==> src/rtl/ft_read_if.sv <==
// ft_read_if: USB FIFO read pins plus the byte-stream valid/ready handshake.
// Revision: 1.0
`default_nettype none

interface ft_read_if;
  logic       io_RXF_N;
  logic [7:0] io_Data;
  logic       io_RD_N;
  logic       io_Handshaking_valid;
  logic       io_Handshaking_ready;
  logic [7:0] io_Handshaking_bits;

  modport master (
    input  io_RXF_N,
    input  io_Data,
    output io_RD_N,
    output io_Handshaking_valid,
    input  io_Handshaking_ready,
    output io_Handshaking_bits
  );

  modport slave (
    output io_RXF_N,
    output io_Data,
    input  io_RD_N,
    input  io_Handshaking_valid,
    output io_Handshaking_ready,
    input  io_Handshaking_bits
  );
endinterface

`default_nettype wire

==> src/rtl/ft_read.sv <==
// ft_read: strobes bytes out of a USB FIFO chip into a first-word fall-through buffer.
// Revision: 1.0
`default_nettype none

module ft_read #(
  parameter int RD_PULSE = 3,
  parameter int RD_GAP   = 2,
  parameter int DEPTH    = 4
) (
  input  logic     clock,
  input  logic     reset,
  ft_read_if.master bus
);

  localparam int AW = (DEPTH > 1) ? $clog2(DEPTH) : 1;
  localparam logic [AW:0] DEPTH_C    = (AW + 1)'(DEPTH);
  localparam logic [3:0]  PULSE_LOAD = 4'(RD_PULSE - 1);
  localparam logic [3:0]  GAP_LOAD   = 4'(RD_GAP - 1);

  typedef enum logic [1:0] {
    IDLE   = 2'd0,
    STROBE = 2'd1,
    GAP    = 2'd2
  } state_t;

  state_t        state_q, state_d;
  logic [3:0]    timer_q, timer_d;
  logic          rd_n_q, rd_n_d;
  logic          rxf_meta_q, rxf_meta_d;
  logic          rxf_s_q, rxf_s_d;
  logic [AW-1:0] wr_ptr_q, wr_ptr_d;
  logic [AW-1:0] rd_ptr_q, rd_ptr_d;
  logic [AW:0]   count_q, count_d;
  logic [7:0]    mem_q [DEPTH];
  logic [7:0]    mem_d [DEPTH];
  logic          push;
  logic          pop;

  always_comb begin
    state_d    = state_q;
    timer_d    = timer_q;
    rd_n_d     = rd_n_q;
    rxf_meta_d = bus.io_RXF_N;
    rxf_s_d    = rxf_meta_q;
    wr_ptr_d   = wr_ptr_q;
    rd_ptr_d   = rd_ptr_q;
    count_d    = count_q;
    mem_d      = mem_q;
    push       = 1'b0;
    pop        = (count_q != '0) && bus.io_Handshaking_ready;

    // A read is only launched with a free slot, so the captured byte always has a home.
    case (state_q)
      IDLE: begin
        rd_n_d = 1'b1;
        if (!rxf_s_q && (count_q < DEPTH_C)) begin
          state_d = STROBE;
          timer_d = PULSE_LOAD;
          rd_n_d  = 1'b0;
        end
      end
      STROBE: begin
        if (timer_q == '0) begin
          push    = 1'b1;
          rd_n_d  = 1'b1;
          state_d = GAP;
          timer_d = GAP_LOAD;
        end else begin
          timer_d = timer_q - 4'd1;
        end
      end
      GAP: begin
        if (timer_q == '0) begin
          state_d = IDLE;
        end else begin
          timer_d = timer_q - 4'd1;
        end
      end
      default: begin
        state_d = IDLE;
        rd_n_d  = 1'b1;
      end
    endcase

    if (push) begin
      mem_d[wr_ptr_q] = bus.io_Data;
      wr_ptr_d        = wr_ptr_q + 1'b1;
    end
    if (pop) begin
      rd_ptr_d = rd_ptr_q + 1'b1;
    end
    case ({push, pop})
      2'b10:   count_d = count_q + 1'b1;
      2'b01:   count_d = count_q - 1'b1;
      default: count_d = count_q;
    endcase
  end

  always_ff @(posedge clock) begin
    if (!reset) begin
      state_q    <= IDLE;
      timer_q    <= '0;
      rd_n_q     <= 1'b1;
      rxf_meta_q <= 1'b1;
      rxf_s_q    <= 1'b1;
      wr_ptr_q   <= '0;
      rd_ptr_q   <= '0;
      count_q    <= '0;
      for (int i = 0; i < DEPTH; i++) begin
        mem_q[i] <= '0;
      end
    end else begin
      state_q    <= state_d;
      timer_q    <= timer_d;
      rd_n_q     <= rd_n_d;
      rxf_meta_q <= rxf_meta_d;
      rxf_s_q    <= rxf_s_d;
      wr_ptr_q   <= wr_ptr_d;
      rd_ptr_q   <= rd_ptr_d;
      count_q    <= count_d;
      for (int i = 0; i < DEPTH; i++) begin
        mem_q[i] <= mem_d[i];
      end
    end
  end

  assign bus.io_RD_N              = rd_n_q;
  assign bus.io_Handshaking_valid = (count_q != '0);
  assign bus.io_Handshaking_bits  = mem_q[rd_ptr_q];

endmodule

`default_nettype wire

==> src/flat_wrapper.sv <==
// flat-port wrapper written by rule: the top's interface ports become plain ports
module ft_read_flat 
#(
  parameter int RD_PULSE = 3,
  parameter int RD_GAP   = 2,
  parameter int DEPTH    = 4
)
  (clock, reset, bus_io_RXF_N, bus_io_Data, bus_io_RD_N, bus_io_Handshaking_valid, bus_io_Handshaking_ready, bus_io_Handshaking_bits);
  ft_read_if bus_i ();
  input  logic clock;
  input  logic reset;
  input wire logic [$bits(bus_i.io_RXF_N)-1:0] bus_io_RXF_N;
  input wire logic [$bits(bus_i.io_Data)-1:0] bus_io_Data;
  output wire logic [$bits(bus_i.io_RD_N)-1:0] bus_io_RD_N;
  output wire logic [$bits(bus_i.io_Handshaking_valid)-1:0] bus_io_Handshaking_valid;
  input wire logic [$bits(bus_i.io_Handshaking_ready)-1:0] bus_io_Handshaking_ready;
  output wire logic [$bits(bus_i.io_Handshaking_bits)-1:0] bus_io_Handshaking_bits;
  assign bus_i.io_RXF_N = bus_io_RXF_N;
  assign bus_i.io_Data = bus_io_Data;
  assign bus_io_RD_N = bus_i.io_RD_N;
  assign bus_io_Handshaking_valid = bus_i.io_Handshaking_valid;
  assign bus_i.io_Handshaking_ready = bus_io_Handshaking_ready;
  assign bus_io_Handshaking_bits = bus_i.io_Handshaking_bits;
  ft_read #(.RD_PULSE(RD_PULSE), .RD_GAP(RD_GAP), .DEPTH(DEPTH)) u_core (.clock(clock), .reset(reset), .bus(bus_i));
endmodule
==> config.mk <==
export PLATFORM = asap7
export DESIGN_NAME = ft_read_flat
export DESIGN_NICKNAME = d
export VERILOG_FILES = /design/src/rtl/ft_read_if.sv /design/src/rtl/ft_read.sv /design/src/flat_wrapper.sv
export SDC_FILE = /design/constraint.sdc
export NUM_CORES = 1
export LEC_CHECK = 0
export BUFFER_PORTS_ARGS = -buffer_cell BUFx2_ASAP7_75t_R
export CAP_MARGIN = 20
export CELL_PAD_IN_SITES_DETAIL_PLACEMENT = 1
export CELL_PAD_IN_SITES_GLOBAL_PLACEMENT = 2
export CORE_ASPECT_RATIO = 0.6
export CORE_MARGIN = 1
export CORE_UTILIZATION = 42
export CORNER = BC
export CTS_CLUSTER_SIZE = 30
export DETAILED_ROUTE_END_ITERATION = 8
export PLACE_DENSITY = 0.94
export SLEW_MARGIN = 15
export SYNTH_ARGS = -nofsm -noshare
export SYNTH_HDL_FRONTEND = slang
export SYNTH_SLANG_ARGS = --single-unit
==> constraint.sdc <==
# times in ps, capacitances in fF
create_clock -name clock -period 388 [get_ports clock]
set_input_delay 38.8 -clock clock [delete_from_list [all_inputs] [get_ports clock]]
set_output_delay 38.8 -clock clock [all_outputs]
set_load 1 [all_outputs]
==> impl_metrics.toml, run 1 <==
[placement]
pre_cts_ws_ps = 142.4
dp_hpwl_um = 495.6
portBuffers = 21
place.gp.congestion = 0.5140

[run_status]
status = "finished, final reports clean"

[power]
switching_share_pct = 24.37
cellInternalPower_uw = 260.8
p_per_area_nw_per_um2 = 8923
ir_drop_mv = 1.973
p_sw_uw = 84.06
p_leak_uw = 0.02592
clkPwrFrac_pct = 32.1
p_seq_share_pct = 56.9
pwr-share-comb_pct = 11.1

[global_route]
grt_pass1_vias = 2374
grtUsagem2_pct = 18.29
track_usage_pct = 7.052
grt_overflow = 0
m3_usage_pct = 12.18
busiest_layer = "M2"
grt_pass1_wl_um = 1154
use_m4_pct = 2.244
grt_max_degree = 46

[layout]
drive_gt1_share_pct = 43.92
diodes = 0
nNetsFinal = 308
syn2layout_area_growth_pct = 7.110
final_core_util_pct = 46.14

[floorplanning]
die_w_um = 13.97
coreArea_um2 = 83.78
die_h_um = 9.180
floorplan.initialDensity_pct = 43.07
row_count = 26
ios = 22
dieArea_um2 = 128.2

[clocking]
cts_root_buffer = "BUFx4"
clk_pin_slew_ps = 18
numCtsBuffers = 5
post-cts-setup-buffers = 0
cts.sinks = 48
cts_tree = "done"
htreeDepth = 2
clk_latency_ps = 44
hold_buffers = 0
cts_buffer_depth = 2
cts-resized-gates = 0

[worst_setup_path]
r2r_slack_ps = 145
crit_path_max_incr_delay_ps = 62
critPathLaunchType = "flip-flop"
cp.depth = 4
crit_arrival_ps = 219
rr_worst_depth = 4
endpoint_kind = "output port"
critical_path_class = "flip-flop to output port"
crit_path_cell_trace = "INVx1 > OA211x2 > AO21x1 > BUFx2"
cp_slowest_cell = "DFFHQNx1"
critPathBufInv = 2
critPathTopFamily = "flip-flops"
crit_fanout = 10
required_ps = 349

[drt]
drt_first_pass_iters = 4
vias = 2509
drc = 0
via_per_inst = 7.210
routed_wl_um = 700
ant_nets = 0
wire_per_inst_um = 2.011
detail_route.iter0.violations = 29

[sta]
finalHoldViolCount = 0
fmaxAchievable_ghz = 3.875
layout_min_cycle_time_ps = 258.0
setup_viol = 0
clock_skew_ps = 3.578
worst_slew_pin_slew_ps = 113.0
rsz0062_at_grt = "no"
relSlewSlack_pct = 64.70
final.setup.worst_slack_ps = 130.0
setup_tns_ps = 0
slew_violations = 0
fin_crit_sh_pct = 66.50
whs_ps = 8.316

[synthesis]
yosys_warnings = 1
synth-main-ff-cell = "DFFHQNx1"
synth.avg_cell_area_um2 = 0.1271
synth_common_cells = "DFFHQNx1, INVx1, OA211x2"
synth.most_common_cell = "DFFHQNx1"
yosysSeqAreaShare_pct = 38.79
synth_cells = 284
synthArstFlopShare_pct = 0
synth_seq_cells = 48
synth.area.top_cells = "DFFHQNx1, OA211x2, OR2x2, INVx1, AO21x1"
synthDistinctLibCells = 32
synth_top_area_share_pct = 38.79
synth_top_area_cell = "DFFHQNx1"
syn-num-nets = 296
syn_area_um2 = 36.09

[min_path]
hp-class = "input port to flip-flop"
min_path_cells = 2

[job]
maxCapViolCount = 0
-- worst paths after layout --
kind	from	end
setup / recovery	u_core.rd_ptr_q[0]	bus_io_Handshaking_bits[7]
hold / removal	bus_io_RXF_N	u_core.rxf_meta_q
setup reg to reg	u_core.state_q[1]	u_core.mem_q[28]
hold reg to reg	u_core.rxf_meta_q	u_core.rxf_s_q
-- layout by cell type, fill, tap and decap left out, types with 4 or more instances in the layout --
cell      netlist  final
DFFHQNx1       48     48
INVx1          45     45
OA211x2        41     41
OR2x2          36     36
AO21x1         22     22
BUFx2          15     22
NAND2x1        13     13
NOR2x1          9      9
AND2x2          6      6
OR3x1           5      5
OA21x2          5      5
BUFx4           0      5
AND4x1          4      4
AND5x2          4      4
AOI21x1         4      4
-- registers in the layout, indices dropped and copies added (netlist names) --
register	cells
u_core.timer_q	4
u_core.wr_ptr_q	2
u_core.rxf_s_q	1
u_core.count_q	3
u_core.rd_ptr_q	2
u_core.state_q	2
u_core.bus.io_RD_N	1
u_core.mem_q	32
u_core.rxf_meta_q	1
-- layer usage --
metal,share of wire (%),wire [um]
M2,47,331
M7,0,0
M6,0,0
M4,7.4,52
M3,43,303
M5,1.9,13
-- cells by family (layout without fill, tap and decap cells) --
group | after synthesis | in the layout | synth area share (%)
AND/OR/NAND/NOR | 88 | 88 | 24.77
AO/OA/AOI/OAI | 82 | 82 | 25.37
buffers and inverters | 62 | 74 | 9.293
flip-flops | 48 | 48 | 38.79
XOR/XNOR | 4 | 4 | 1.778
-- area by class of cell --
type	count	area (um^2)
inverters	45	1.968
clock buffers	7	0.8165
well taps	52	1.516
fillers	544	45.13
repair buffers	22	1.618
multi-input cells	174	18.74
flip-flops and latches	48	14.00
-- per-stage QoR --
step | std cells | total power [uW] | area, um^2
5_1_grt | 348 | 354.6 | 38.65
2_1_floorplan | 284 | 234.2 | 36.09
3_5_place_dp | 341 | 241.8 | 37.84
6_report | 348 | 344.9 | 38.65
4_1_cts | 348 | 347.4 | 38.65
3_3_place_gp | 341 | 241.4 | 37.84
-- power by group through the flow --
stage	logic (uW)	clock network, uW	registers, uW
3_5_place_dp	38.2	0	204
5_1_grt	40.2	118	196
6_report	38.1	111	196
4_1_cts	38.3	113	196
2_1_floorplan	32.8	0	201
3_3_place_gp	37.9	0	204
No activity file was read; power rests on OpenSTA's default activity.
==> inputs of run 2 (changes only) <==
--- a/config.mk
+++ b/config.mk
@@ -11,11 +11,11 @@
 export CELL_PAD_IN_SITES_GLOBAL_PLACEMENT = 2
 export CORE_ASPECT_RATIO = 0.6
 export CORE_MARGIN = 1
-export CORE_UTILIZATION = 42
+export CORE_UTILIZATION = 39
 export CORNER = BC
 export CTS_CLUSTER_SIZE = 30
 export DETAILED_ROUTE_END_ITERATION = 8
-export PLACE_DENSITY = 0.94
+export PLACE_DENSITY = 0.89
 export SLEW_MARGIN = 15
 export SYNTH_ARGS = -nofsm -noshare
 export SYNTH_HDL_FRONTEND = slang
==> constraint.sdc (replaced) <==
# times in ps, capacitances in fF
create_clock -name clock -period 243 [get_ports clock]
set_input_delay 24.3 -clock clock [delete_from_list [all_inputs] [get_ports clock]]
set_output_delay 24.3 -clock clock [all_outputs]
set_load 1 [all_outputs]
==> run 2 against run 1 <==
Count of clock-buffer cells in the layout is 1 higher. Largest cell class unchanged. Critical path type unchanged. Via count is 0.72% higher. First-iteration DRC count is 76% higher.
==> impl_metrics.toml, run 2 (synthesis gave the netlist of run 1 again) <==
[layout]
diodes = 0
largest_reg_flops = 32
mostFrequentLayoutCell = "DFFHQNx1"
largest-register = "u_core.mem_q"
nNetsFinal = 317
syn2layout_area_growth_pct = 11.19
reg.largest.list = "u_core.mem_q: 32 flops, u_core.timer_q: 4 flops, u_core.count_q: 3 flops"
layout.cells.most_common_list = "DFFHQNx1, INVx1, OA211x2"
drive_gt1_share_pct = 45.75

[drt]
vias = 2527
ant_nets = 0
drc = 0
routed_wl_um = 721
detail_route.iter0.violations = 51
wire_per_inst_um = 2.003
drt_first_pass_iters = 4
via_per_inst = 7.019

[clocking]
clk_pin_slew_ps = 22
numCtsBuffers = 5
htreeDepth = 2
clk_latency_ps = 44
cts.sinks = 48
cts-resized-gates = 0
cts_root_buffer = "BUFx4"
cts_buffer_depth = 2
cts_tree = "done"

[floorplanning]
dieArea_um2 = 136.3
die_h_um = 9.451
die_w_um = 14.42
floorplan.initialDensity_pct = 40.03
coreArea_um2 = 90.15
row_count = 27
ios = 22

[sta]
setup_tns_ps = 0
setup_viol = 0
clock_skew_ps = 3.071
layout_min_cycle_time_ps = 225.9
finalHoldViolCount = 0
relSlewSlack_pct = 72.43
fin_crit_sh_pct = 92.95
slew_violations = 0
rsz0062_at_grt = "no"
whs_ps = 1.867
final.setup.worst_slack_ps = 17.13
fmaxAchievable_ghz = 4.427
worst_slew_pin_slew_ps = 88.24

[power]
power_uw = 651.8
p_leak_uw = 0.02738
p_seq_share_pct = 47.7
cellInternalPower_uw = 504.6
clkPwrFrac_pct = 42.1
p_per_area_nw_per_um2 = 16240
p_sw_uw = 147.1
switching_share_pct = 22.58
pwr-share-comb_pct = 10.2
ir_drop_mv = 4.853

[worst_setup_path]
endpoint_kind = "output port"
critPathBufInv = 3
crit_path_cell_trace = "BUFx3 > INVx1 > OA211x2 > AO21x1 > BUFx2"
critPathTopFamily = "buffers and inverters"
required_ps = 219
critPathLaunchType = "flip-flop"
cp_slowest_cell = "OA211x2"
critical_path_class = "flip-flop to output port"
crit_arrival_ps = 202
crit_path_max_incr_delay_ps = 40
crit_fanout = 10

[placement]
place.gp.congestion = 0.5139
portBuffers = 21
dp_hpwl_um = 503.5
pre_cts_ws_ps = 39.17

[global_route]
grt_pass1_wl_um = 1147
grt_max_degree = 36
track_usage_pct = 6.645
grt_overflow = 0
grt_pass1_vias = 2408

[min_path]
hp-class = "input port to flip-flop"

[job]
maxCapViolCount = 0

[run_status]
status = "finished, final reports clean"
==> run 2: changes by cell type in the layout (fill, tap and decap cells not counted), sizes merged <==
cell	delta
BUF	+10
==> run 2: metal layers <==
metal	vias to the layer above	wire, um	share of wire (%)	global-route usage, %
M5	0	14	1.9	1.767
M7	-	0	0	0
M4	18	44	6.1	2.133
M1	1004	-	-	-
M6	0	0	0	0
M2	1425	365	51	17.09
M3	80	297	41	11.43
==> run 2: area by class of cell <==
class                      count  area, um^2
clock buffer                   8       1.502
fill                         564       50.02
inverter                      45       1.968
multi-input combinational    174       18.74
sequential                    48       14.00
tap                           54       1.575
timing repair buffer          31       2.347
==> run 2: worst paths after layout <==
kind	endpoint	depth (start not counted)	start	slack, ps
worst max register to register	u_core.mem_q[27]	4	u_core.timer_q[0]	40
worst min register to register	u_core.rxf_s_q	1	u_core.rxf_meta_q	31
worst min-delay path	u_core.mem_q[29]	2	bus_io_Data[5]	2
worst max-delay path	bus_io_Handshaking_bits[5]	5	u_core.rd_ptr_q[0]	17
==> run 2: power by group through the flow <==
stage               sequential [uW]  combinational, uW  clock, uW
finish                          311               66.8        274
global route                    311               70.0        284
CTS                             311               66.5        277
detailed placement              323               65.6          0
global placement                323               64.9          0
floorplan                       322               52.3          0
==> run 2: what timing repair did <==
action / 4_1_cts / 5_1_grt
endpoints found under the hold margin: 3 / 3
hold buffers: 2 / 2
setup buffers: 0 / 0
==> run 2: worst register-to-register path: stages (launching register included) <==
cell,delay (ps)
DFFHQNx1,60
AND4x1,52
AND5x2,45
OR2x2,20
OA211x2,19
==> run 2: stage by stage <==
step	area [um^2]	cells	util [%]
2_1_floorplan	36.09	284	-
3_3_place_gp	38.33	348	42.52
3_5_place_dp	38.33	348	42.52
4_1_cts	39.98	358	44.35
5_1_grt	40.12	360	44.51
6_report	40.12	360	44.51
